--- config.mk ---
export PLATFORM = asap7
export DESIGN_NAME = soc_mem_arbiter
export DESIGN_NICKNAME = d
export VERILOG_FILES = /design/src/rtl/soc_mem_arbiter.sv
export SDC_FILE = /design/constraint.sdc
export NUM_CORES = 1
export LEC_CHECK = 0
export BUFFER_PORTS_ARGS = -buffer_cell BUFx2_ASAP7_75t_R
export CELL_PAD_IN_SITES_DETAIL_PLACEMENT = 0
export CELL_PAD_IN_SITES_GLOBAL_PLACEMENT = 2
export CORE_MARGIN = 0.75
export CORE_UTILIZATION = 35
export CORNER = TC
export DETAILED_ROUTE_END_ITERATION = 16
export GPL_ROUTABILITY_DRIVEN = 0
export PLACE_DENSITY_LB_ADDON = 0.1
export SLEW_MARGIN = 25
export SYNTH_ARGS = -nofsm -noshare
export SYNTH_HDL_FRONTEND = slang
export SYNTH_SLANG_ARGS = --single-unit
--- constraint.sdc ---
# times in ps, capacitances in fF
create_clock -name clk -period 1650 [get_ports clk]
set_input_delay 82.5 -clock clk [delete_from_list [all_inputs] [get_ports clk]]
set_output_delay 82.5 -clock clk [all_outputs]
set_load 10 [all_outputs]
--- src/rtl/soc_mem_arbiter.sv ---
// soc_mem_arbiter: two-master, one-slave valid/ready bus arbiter with
// round-robin fairness and a BUSY-cycle watchdog that forces an error reply.
// Ports:
//   clk, reset          : clock, async active-high reset
//   m0_* / m1_*         : master request (valid/addr/wdata/wstrb) and reply
//                         (ready pulse, rdata, err)
//   s_*                 : slave request (valid/addr/wdata/wstrb), reply (ready/rdata)
//   grant               : one-hot owner of the current transaction, 00 when idle
module soc_mem_arbiter #(
  parameter int ADDR_W  = 32,
  parameter int DATA_W  = 32,
  parameter int TIMEOUT = 255
) (
  input  logic                clk,
  input  logic                reset,
  input  logic                m0_valid,
  input  logic [ADDR_W-1:0]   m0_addr,
  input  logic [DATA_W-1:0]   m0_wdata,
  input  logic [DATA_W/8-1:0] m0_wstrb,
  output logic                m0_ready,
  output logic [DATA_W-1:0]   m0_rdata,
  output logic                m0_err,
  input  logic                m1_valid,
  input  logic [ADDR_W-1:0]   m1_addr,
  input  logic [DATA_W-1:0]   m1_wdata,
  input  logic [DATA_W/8-1:0] m1_wstrb,
  output logic                m1_ready,
  output logic [DATA_W-1:0]   m1_rdata,
  output logic                m1_err,
  output logic                s_valid,
  output logic [ADDR_W-1:0]   s_addr,
  output logic [DATA_W-1:0]   s_wdata,
  output logic [DATA_W/8-1:0] s_wstrb,
  input  logic                s_ready,
  input  logic [DATA_W-1:0]   s_rdata,
  output logic [1:0]          grant
);

  typedef enum logic [1:0] {
    IDLE,
    BUSY,
    RESP
  } state_t;

  state_t      state;
  state_t      state_n;
  logic        last_g;
  logic [15:0] cnt;
  logic        req;
  logic        pick1;
  logic        tmo;
  logic        fin;

  always_comb begin
    req     = m0_valid | m1_valid;
    // m1 wins when alone, or on a tie when m0 owned the bus last
    pick1   = m1_valid & (~m0_valid | ~last_g);
    tmo     = (TIMEOUT != 0) && (cnt == 16'(TIMEOUT - 1));
    fin     = s_ready | tmo;
    state_n = state;
    unique case (state)
      IDLE:    if (req) state_n = BUSY;
      BUSY:    if (fin) state_n = RESP;
      RESP:    state_n = IDLE;
      default: state_n = IDLE;
    endcase
  end

  always_ff @(posedge clk or posedge reset) begin
    if (reset) state <= IDLE;
    else       state <= state_n;
  end

  always_ff @(posedge clk or posedge reset) begin
    if (reset) begin
      s_valid  <= 1'b0;
      s_addr   <= '0;
      s_wdata  <= '0;
      s_wstrb  <= '0;
      grant    <= 2'b00;
      m0_ready <= 1'b0;
      m0_rdata <= '0;
      m0_err   <= 1'b0;
      m1_ready <= 1'b0;
      m1_rdata <= '0;
      m1_err   <= 1'b0;
      last_g   <= 1'b1;
      cnt      <= '0;
    end else begin
      case (state)
        IDLE: begin
          if (req) begin
            s_valid <= 1'b1;
            grant   <= pick1 ? 2'b10 : 2'b01;
            s_addr  <= pick1 ? m1_addr : m0_addr;
            s_wdata <= pick1 ? m1_wdata : m0_wdata;
            s_wstrb <= pick1 ? m1_wstrb : m0_wstrb;
            cnt     <= '0;
          end
        end
        BUSY: begin
          if (fin) begin
            s_valid <= 1'b0;
            last_g  <= grant[1];
            // a slave reply in the timeout cycle still counts as success
            if (grant[1]) begin
              m1_ready <= 1'b1;
              m1_err   <= ~s_ready;
              m1_rdata <= s_ready ? s_rdata : '1;
            end else begin
              m0_ready <= 1'b1;
              m0_err   <= ~s_ready;
              m0_rdata <= s_ready ? s_rdata : '1;
            end
          end else begin
            cnt <= cnt + 16'd1;
          end
        end
        RESP: begin
          m0_ready <= 1'b0;
          m0_err   <= 1'b0;
          m1_ready <= 1'b0;
          m1_err   <= 1'b0;
          grant    <= 2'b00;
        end
        default: ;
      endcase
    end
  end

endmodule

==> results of run 1 <==
per-layer routing:
metal	global-route usage	part of all wire	vias up
M7	0	0	-
M6	0	0	0
M5	0.0606	0.094	0
M4	0.0372	0.083	213
M3	0.174	0.45	490
M2	0.206	0.37	4530
M1	-	-	3054
placed cells by master, fill, tap and decap left out, types with 2 or more instances in the layout:
cell type and n:
AOI211x1 2, BUFx6f 2, INVx6 2, BUFx12f 4, OR2x2 2, INVx5 3
AND3x1 6, OA21x2 42, BUFx3 5, INVx4 4, BUFx16f 4, TIEHIx1 158
CKINVDCx5p33 2, OA211x2 7, BUFx10 17, AND2x2 8, OR4x1 4, AOI22x1 33
OR3x1 10, AO221x1 2, AOI21x1 6, NOR2x1 8, BUFx2 312, AO31x2 2
NAND2x1 9, AO32x1 7, INVx1 194, AO21x1 37, OR4x2 2, DFFASRHQNx1 158
OAI21x1 12, AND4x1 4, AO222x2 65
power by group through the flow:
stage | clock network, mW | registers (mW) | logic [mW]
2_1_floorplan | 0 | 0.213 | 0.350
3_3_place_gp | 0 | 0.219 | 0.423
3_5_place_dp | 0 | 0.219 | 0.426
4_1_cts | 0.105 | 0.216 | 0.427
5_1_grt | 0.109 | 0.219 | 0.443
6_report | 0.104 | 0.216 | 0.428
synth_stat cells, drive strengths merged:
cell type,n,share of area
OR4,6,0.0061
AO221,2,0.0028
TIEHI,1,0.00041
AOI22,33,0.045
OR5,1,0.0011
AO32,7,0.0077
BUF,48,0.035
AO31,2,0.0044
INV,195,0.081
AND2,8,0.0066
OAI21,12,0.013
NAND2,9,0.0074
OR2,2,0.0017
OAI22,1,0.0014
OR3,11,0.0092
OA21,42,0.040
AND4,4,0.0039
AOI211,2,0.0033
AND3,6,0.0050
AO21,37,0.031
DFFASRHQN,158,0.57
AOI21,6,0.0066
NOR2,8,0.0066
OA211,7,0.0077
AO222,65,0.11
how the worst max path moves through the flow:
| stage | start | end | slack [ps] | cells after the start |
|---|---|---|---|---|
| floorplan | reset | last_g | 967 | 1 |
| global placement | state[0] | m1_rdata[16] | 1248 | 5 |
| detailed placement | cnt[1] | m0_rdata[10] | 1256 | 6 |
| CTS | cnt[1] | m0_rdata[29] | 1247 | 6 |
| global route | cnt[1] | m0_rdata[29] | 1226 | 6 |
| finish | cnt[1] | m0_rdata[31] | 1245 | 6 |
area by class of cell:
| cell class | instances | area [sq um] |
|---|---|---|
| inverter | 195 | 8.57 |
| clock inverter | 13 | 2.26 |
| timing repair buffer | 328 | 26.2 |
| multi-input combinational | 271 | 33.7 |
| tie | 158 | 6.91 |
| tap | 128 | 3.73 |
| clock buffer | 19 | 3.75 |
| fill | 1673 | 155 |
| sequential | 158 | 59.9 |
worst min-delay path: cells and delay by family:
kind	cells	cell delay, ps
buffers and inverters	2	25
AO/OA/AOI/OAI	1	9
sequential cells by signal (all words and copies together) (netlist names):
register  cells
m0_rdata     32
m1_rdata     32
s_addr       32
s_wdata      32
cnt          16
s_wstrb       4
grant         2
state         2
last_g        1
m0_err        1
m0_ready      1
m1_err        1
m1_ready      1
s_valid       1
kinds of logic after synthesis:
logic type	Yosys count
buf+inv	243
compound gates	216
flops	158
simple gates	55
other cells	1
per-stage QoR:
| stage | util | hold slack, ps | worst slack (ps) |
|---|---|---|---|
| after floorplan | - | 55.1 | 967 |
| after global routing | 0.483 | 11.4 | 1226 |
| final | 0.483 | 16.3 | 1245 |
| after global placement | 0.452 | 56.9 | 1248 |
| after detailed placement | 0.455 | 57.4 | 1256 |
| after CTS | 0.475 | 13.1 | 1247 |
==> run_results.csv, run 1 <==
group,metric,value,unit
placement,place_inst,1230,
synthesis,yosys_warnings,1,
hold_path,min_from,"s_rdata[13]",
synthesis,synth-compound-area-share,0.271,
setup_path,critPathMaxFanout,34,
timing,maxSlewViolCount,0,
timing,min_period,405,ps
grt,grt_max_degree,87,
placement,numPortBuffers,311,
grt,grt_pass1_wl,4300,microns
floorplanning,io_pins,312,
floorplanning,floorplan.initialDensity,0.352,
timing,hold_viol_final,0,
synthesis,ys_types,30,
grt,grt_pass1_vias,8086,
setup_path,rr_endpoint,"m0_rdata[31]",
synthesis,synth_xor_area_frac,0,
synthesis,synthSimpleGateAreaFrac,0.0475,
setup_path,ff2ff_setup_slack,1245,ps
timing,setup_violations,0,
pwr,netSwitchingFraction,0.496,
setup_path,arrival,464,ps
setup_path,r2r_start,"cnt[1]",
final_layout,drive_above_1_share,0.429,
placement,post_dp_cell_area,137,sq um
timing,fin_worst_skew,7.04,ps
placement,hpwl,2060,microns
synthesis,synth_comb_area_leader,"compound AO/OA/AOI/OAI gates",
floorplanning,fp.dieH,18.9,microns
clock_tree,h-tree-depth,4,
detailed_routing,antenna_left,0,
final_layout,fin_area,145,sq um
setup_path,startpoint_type,"flop",
synthesis,syn_area_per_cell,0.157,sq um
setup_path,reg2reg_depth,6,
pwr,finalPower,0.748,mW
synthesis,syn-cell-area,106,sq um
job,maxCapViolCount,0,
timing,fmax,2.47,GHz
synthesis,ys_seq_area_frac,0.566,
setup_path,cpMaxStageDelayCell,"DFFASRHQNx1",
pwr,p_clk_frac,0.139,
clock_tree,cts_sinks,158,
floorplanning,rows,64,
hold_path,hp-class,"primary input to flop",
clock_tree,cts_buffers,17,
clock_tree,clk_pin_slew,20,ps
detailed_routing,vias_per_cell,6.53,
pwr,peakVddDrop,0.959,mV
timing,tightest_slew,219,ps
floorplanning,die_x,18.9,microns
setup_path,end_kind,"flop",
grt,grt_remaining_overflow,0,
synthesis,netlist_instances,673,
pwr,combPwrFrac,0.573,
detailed_routing,drt_first_pass_iters,4,
hold_path,holdPathEnd,"m0_rdata[13]",
detailed_routing,m4WireLength,235,microns
clock_tree,post_cts_resized,0,
floorplanning,core,300,sq um
setup_path,critPathKind,"flop to flop",
clock_tree,cts_buffer_depth,2,
pwr,switching_power,0.371,mW
detailed_routing,wl,2830,microns
final_layout,insertedDiodeCount,0,
detailed_routing,wl_m2,1050,microns
final_layout,synthToLayoutAreaGrowth,37.0,%
timing,fin_tns_setup,0,ps
grt,grt_use_total,0.0959,
clock_tree,clk_latency,86,ps
setup_path,cp_top_family,"compound AO/OA/AOI/OAI gates",
setup_path,crit_required,1708,ps
pwr,leakagePower,95.5,nW
synthesis,ys_ff_latch,158,
clock_tree,cts_hold_buf,0,
detailed_routing,drc,0,
pwr,p_int,0.377,mW
outcome,status,"completed",
clock_tree,cts_setup_buffers,0,
clock_tree,tritoncts,"built",
setup_path,slowest_delay,84,ps
final_layout,nNetsFinal,1302,
pwr,seq_power_share,0.289,
setup_path,path_buf_inv,2,
hold_path,holdPathStages,3,
detailed_routing,vias,8287,
floorplanning,die_area,357,sq um
timing,fin_crit_sh,0.246,
synthesis,synthAdderAreaFrac,0,
detailed_routing,wl_per_cell,2.23,microns
timing,slew_headroom,0.316,
setup_path,crit_chain,"INVx1 > AND4x1 > AO31x2 > NAND2x1 > BUFx3 > AOI22x1",
pwr,powerDensity,5160,nW/um^2
detailed_routing,drt-initial-drc-count,214,
detailed_routing,wl_m3,1270,microns
timing,rsz0062_at_grt,"no",
clock_tree,cts-root-buf,"BUFx4",
final_layout,instances_no_fill,1270,
No activity file was read; power rests on OpenSTA's default activity.
==> run 2, diff against run 1 <==
--- a/config.mk
+++ b/config.mk
@@ -5,11 +5,12 @@
 export SDC_FILE = /design/constraint.sdc
 export NUM_CORES = 1
 export LEC_CHECK = 0
+export ABC_AREA = 1
 export BUFFER_PORTS_ARGS = -buffer_cell BUFx2_ASAP7_75t_R
 export CELL_PAD_IN_SITES_DETAIL_PLACEMENT = 0
 export CELL_PAD_IN_SITES_GLOBAL_PLACEMENT = 2
 export CORE_MARGIN = 0.75
-export CORE_UTILIZATION = 35
+export CORE_UTILIZATION = 30
 export CORNER = TC
 export DETAILED_ROUTE_END_ITERATION = 16
 export GPL_ROUTABILITY_DRIVEN = 0
==> constraint.sdc (replaced) <==
# times in ps, capacitances in fF
create_clock -name clk -period 372 [get_ports clk]
set_input_delay 18.6 -clock clk [delete_from_list [all_inputs] [get_ports clk]]
set_output_delay 18.6 -clock clk [all_outputs]
set_load 10 [all_outputs]
==> run_results.csv, run 2 <==
group,metric,value,unit
setup_path,slowest_delay,63,ps
synthesis,synthTopCellsByArea,"DFFASRHQNx1 (48%), INVx1 (9.3%), AOI22x1 (7.6%)",
synthesis,ys_types,25,
synthesis,synth.top_cell.area_share,0.480,
clock_tree,h-tree-depth,4,
hold_path,holdPathStages,6,
synthesis,post-synth-top-count-cell,"INVx1",
pwr,peakVddDrop,5.42,mV
setup_path,path_buf_inv,4,
clock_tree,clk_latency,87,ps
placement,numPortBuffers,311,
detailed_routing,drt_first_pass_iters,3,
synthesis,netlist_instances,907,
clock_tree,clk_pin_slew,17,ps
timing,fin_tns_setup,0,ps
setup_path,crit_required,439,ps
detailed_routing,wl_per_cell,1.82,microns
setup_path,critPathMaxFanout,30,
synthesis,syn_area_per_cell,0.138,sq um
final_layout,drive_above_1_share,0.492,
timing,slew_headroom,0.338,
synthesis,synth-compound-area-share,0.233,
grt,grt_remaining_overflow,0,
setup_path,crit_chain,"INVx1 > NAND2x1 > AND2x2 > AND3x1 > BUFx6f > AOI22x1 > BUFx2 > OAI21x1 > BUFx2",
grt,grt_pass1_vias,10400,
synthesis,synth_xor_area_frac,0.00771,
timing,maxSlewViolCount,0,
timing,tightest_slew,212,ps
detailed_routing,antenna_left,0,
timing,rsz0062_at_grt,"no",
hold_path,hp-class,"primary input to flop",
final_layout,insertedDiodeCount,0,
detailed_routing,wl,3770,microns
clock_tree,post_cts_resized,0,
clock_tree,cts_buffer_depth,2,
floorplanning,die_area,479,sq um
timing,fin_crit_sh,0.915,
setup_path,ff2ff_setup_slack,32,ps
grt,grt_pass1_wl,5570,microns
clock_tree,cts_buffers,17,
setup_path,cp_top_family,"buffers and inverters",
setup_path,rr_endpoint,"s_addr[16]",
hold_path,holdPathEnd,"s_wdata[29]",
floorplanning,core,412,sq um
final_layout,nFillCells,2364,
final_layout,final_common_cell,"BUFx2",
grt,grt_max_degree,71,
clock_tree,cts_sinks,158,
synthesis,yosys_warnings,1,
detailed_routing,drt-initial-drc-count,149,
timing,min_period,340,ps
setup_path,startpoint_type,"flop",
final_layout,nNetsFinal,2076,
synthesis,synth-async-reset-ratio,1.00,
detailed_routing,drc,0,
setup_path,arrival,407,ps
setup_path,reg2reg_depth,9,
placement,post_dp_cell_area,157,sq um
timing,fmax,2.94,GHz
timing,setup_violations,0,
timing,hold_viol_final,0,
timing,fin_worst_skew,5.76,ps
setup_path,critPathKind,"flop to flop",
outcome,status,"completed",
synthesis,synthSimpleGateAreaFrac,0.147,
final_layout,synthToLayoutAreaGrowth,61.3,%
pwr,leakagePower,145,nW
grt,grt_use_total,0.0923,
floorplanning,rows,75,
floorplanning,io_pins,312,
clock_tree,cts-root-buf,"BUFx4",
synthesis,syn-cell-area,125,sq um
floorplanning,die_x,21.9,microns
job,maxCapViolCount,0,
final_layout,fin_area,201,sq um
floorplanning,fp.dieH,21.9,microns
clock_tree,cts_hold_buf,307,
clock_tree,tritoncts,"built",
synthesis,synth_comb_area_leader,"compound AO/OA/AOI/OAI gates",
placement,hpwl,2560,microns
hold_path,min_from,"m1_wdata[29]",
detailed_routing,vias,11900,
pwr,powerDensity,18500,nW/um^2
synthesis,ys_seq_area_frac,0.480,
clock_tree,cts_setup_buffers,0,
setup_path,r2r_start,"last_g",
synthesis,yosys.area.top_type,"DFFASRHQNx1",
detailed_routing,vias_per_cell,5.77,
synthesis,synthFlopType,"DFFASRHQNx1",
setup_path,path_common_cell,"BUFx2",
synthesis,netlist_top_cells_count,"INVx1 (264), DFFASRHQNx1 (158), OAI21x1 (79)",
synthesis,ys_ff_latch,158,
synthesis,synthAdderAreaFrac,0,
setup_path,cpMaxStageDelayCell,"DFFASRHQNx1",
floorplanning,floorplan.initialDensity,0.303,
setup_path,end_kind,"flop",
final_layout,final_cell_mix,"BUFx2 (854), INVx1 (262), DFFASRHQNx1 (158), TIEHIx1 (158), OAI21x1 (79)",
-- run 2: per-layer routing --
metal | share of wire | routed length, microns | track usage
M7 | 0 | 0 | 0
M6 | 0 | 0 | 0
M5 | 0.039 | 146 | 0.0253
M4 | 0.10 | 391 | 0.0405
M3 | 0.47 | 1770 | 0.176
M2 | 0.39 | 1460 | 0.214
-- run 2: worst max path at each step --
stage,start,endpoint,cells past startpoint
finish,last_g,s_addr[16],9
global route,last_g,s_addr[20],9
CTS,last_g,s_wdata[22],9
detailed placement,state[1],m1_rdata[18],5
global placement,state[1],m1_rdata[18],5
floorplan,reset,last_g,1
-- run 2: per-stage QoR --
stage                     instances  total power [mW]  hold WS (ps)  setup WS [ps]   util
after global routing           2066              3.85         0.689           19.5  0.488
after CTS                      1832              3.63         -39.0           36.9  0.447
after detailed placement       1493              2.94          40.8           57.2  0.380
after global placement         1493              2.93          40.4           56.2  0.380
final                          2066              3.72          4.15           31.7  0.488
after floorplan                1064              2.55          22.6           51.9      -
-- run 2: logic make-up (layout without fill, tap and decap cells) --
logic type	count (synthesis)	after routing
and+or+nand+nor	186	186
AOI/OAI and AO/OA	235	235
other	1	158
buffers and inverters	321	1173
DFF	158	158
xor gates and xnor gates	6	6
-- run 2: area by class of cell --
type,instances,area (sq um),area share
repair buffers,874,64.7,0.321
clock inverters,7,0.583,0.00290
multi-input cells,427,48.4,0.240
tie cells,158,6.91,0.0343
flip-flops and latches,158,59.9,0.298
well taps,150,4.37,0.0217
inverters,267,11.8,0.0586
clock buffers,25,4.65,0.0231
-- run 2: power by group --
group / internal (mW) / switching (mW) / total [mW] / leakage [nW]
combinational: 0.763 / 1.55 / 2.31 / 110
sequential: 0.816 / 0.122 / 0.938 / 28.1
clock: 0.261 / 0.203 / 0.464 / 7.47
-- run 2: worst register-to-register path, stage by stage (launching register included) --
cell and delay, ps:
DFFASRHQNx1 63, INVx1 15, NAND2x1 12, AND2x2 27, AND3x1 62, BUFx6f 50, AOI22x1 39, BUFx2 25
OAI21x1 7, BUFx2 21
==> run 3, diff against run 2 <==
--- a/config.mk
+++ b/config.mk
@@ -14,7 +14,9 @@
 export CORNER = TC
 export DETAILED_ROUTE_END_ITERATION = 16
 export GPL_ROUTABILITY_DRIVEN = 0
+export GPL_TIMING_DRIVEN = 0
 export PLACE_DENSITY_LB_ADDON = 0.1
+export RECOVER_POWER = 100
 export SLEW_MARGIN = 25
 export SYNTH_ARGS = -nofsm -noshare
 export SYNTH_HDL_FRONTEND = slang
==> run_results.csv, run 3 (same netlist as run 2, synthesis figures left out) <==
group,metric,value,unit
outcome,status,"completed",
final_layout,fin_area,202,sq um
clock_tree,post_cts_resized,0,
final_layout,final_cell_mix,"BUFx2 (895), INVx1 (265), DFFASRHQNx1 (158), TIEHIx1 (158), OAI21x1 (79)",
clock_tree,clk_latency,87,ps
timing,min_period,354,ps
setup_path,end_kind,"flop",
detailed_routing,wl_per_cell,1.82,microns
timing,tightest_slew,208,ps
setup_path,crit_chain,"OA211x2 > BUFx3 > INVx2 > BUFx4f > BUFx3 > AOI22x1 > OAI21x1 > BUFx2 > BUFx2",
floorplanning,floorplan.initialDensity,0.303,
setup_path,reg2reg_depth,9,
setup_path,path_buf_inv,6,
placement,numPortBuffers,311,
placement,post_dp_cell_area,160,sq um
final_layout,final_common_cell,"BUFx2",
detailed_routing,drt_first_pass_iters,3,
detailed_routing,drc,0,
grt,grt.busiest_layer,"M2",
job,maxCapViolCount,0,
detailed_routing,vias,12100,
timing,maxSlewViolCount,0,
timing,slew_headroom,0.351,
detailed_routing,wl,3820,microns
clock_tree,clk_pin_slew,18,ps
setup_path,arrival,420,ps
grt,grt_remaining_overflow,0,
final_layout,drive_above_1_share,0.498,
clock_tree,cts_buffer_depth,2,
grt,grt_pass1_wl,5660,microns
grt,grt_pass1_vias,10800,
hold_path,holdPathStages,5,
final_layout,synthToLayoutAreaGrowth,62.3,%
floorplanning,core,412,sq um
setup_path,critPathMaxFanout,10,
grt,grt.m2_usage,0.220,
timing,fmax,2.83,GHz
setup_path,startpoint_type,"flop",
floorplanning,die_area,479,sq um
floorplanning,fp.dieH,21.9,microns
pwr,leakagePower,146,nW
clock_tree,tritoncts,"built",
placement,hpwl,2740,microns
setup_path,cpMaxStageDelayCell,"DFFASRHQNx1",
hold_path,hp-class,"primary input to flop",
setup_path,rr_endpoint,"s_wdata[6]",
floorplanning,die_x,21.9,microns
setup_path,critPathKind,"flop to flop",
detailed_routing,antenna_left,0,
hold_path,min_from,"m0_wstrb[3]",
floorplanning,io_pins,312,
clock_tree,cts_sinks,158,
final_layout,nNetsFinal,2111,
detailed_routing,drt-initial-drc-count,172,
setup_path,ff2ff_setup_slack,18,ps
grt,use_m4,0.0328,
timing,rsz0062_at_grt,"no",
pwr,peakVddDrop,6.33,mV
placement,place_inst,1528,
grt,grt_use_m3,0.180,
clock_tree,cts_buffers,17,
clock_tree,cts_setup_buffers,0,
grt,grt_max_degree,43,
setup_path,slowest_delay,79,ps
final_layout,nFillCells,2432,
final_layout,insertedDiodeCount,0,
clock_tree,cts-root-buf,"BUFx4",
timing,setup_ws,18.4,ps
setup_path,crit_required,439,ps
detailed_routing,vias_per_cell,5.76,
grt,grt_use_total,0.0935,
timing,setup_violations,0,
placement,pre_cts_ws,49.9,ps
timing,fin_worst_skew,6.13,ps
final_layout,instances_no_fill,2101,
setup_path,r2r_start,"state[0]",
clock_tree,h-tree-depth,4,
floorplanning,rows,75,
hold_path,holdPathEnd,"s_wstrb[3]",
timing,fin_crit_sh,0.951,
pwr,powerDensity,18300,nW/um^2
setup_path,cp_top_family,"buffers and inverters",
timing,hold_viol_final,0,
[run 3: metal layers]
metal	vias up	routed length (microns)	share of wire
M5	0	137	0.036
M1	4763	-	-
M4	166	338	0.089
M6	0	0	0
M7	-	0	0
M2	6571	1530	0.40
M3	603	1810	0.47
[run 3: how the worst max path moves through the flow]
stage	start	end	cells past startpoint
5_1_grt	state[1]	cnt[6]	7
3_5_place_dp	state[0]	s_wdata[17]	7
4_1_cts	grant[1]	grant[1]	4
3_3_place_gp	reset	last_g	2
2_1_floorplan	reset	last_g	1
6_report	state[0]	s_wdata[6]	9
[run 3: final cells by class]
class	instances	area, sq um	area share
plain buffers	54	4.24	0.0210
clock buffers	21	3.99	0.0197
clock inverters	11	1.01	0.00497
inverters	267	11.7	0.0578
multi-input cells	427	48.0	0.237
flip-flops and latches	158	59.9	0.296
well taps	150	4.37	0.0216
tie cells	158	6.91	0.0341
repair buffers	855	62.3	0.308
[run 3: per-stage QoR]
step / util / TNS, ps / hold WS, ps / total power, mW
after floorplan: - / 0 / 22.6 / 2.55
after global placement: 0.385 / -90.3 / 40.5 / 2.97
after detailed placement: 0.388 / 0 / 37.2 / 2.97
after CTS: 0.456 / 0 / -54.1 / 3.63
after global routing: 0.491 / 0 / 1.61 / 3.84
final: 0.491 / 0 / 6.97 / 3.71
[run 3: power breakdown]
group | internal, mW | total [mW] | switching [mW]
Combinational | 0.771 | 2.33 | 1.56
Sequential | 0.816 | 0.934 | 0.118
Clock | 0.235 | 0.446 | 0.211
Total | 1.82 | 3.71 | 1.89
[run 3: repair_timing]
item                                    in CTS  in global routing
endpoints found under the setup margin       0                  0
hold buffers                               313                228
endpoints found under the hold margin      255                 89
[run 3: worst register-to-register path, stage by stage (launching register included)]
cell and delay [ps]:
DFFASRHQNx1 79, OA211x2 52, BUFx3 26, INVx2 23
BUFx4f 36, BUFx3 43, AOI22x1 26, OAI21x1 12
BUFx2 20, BUFx2 17
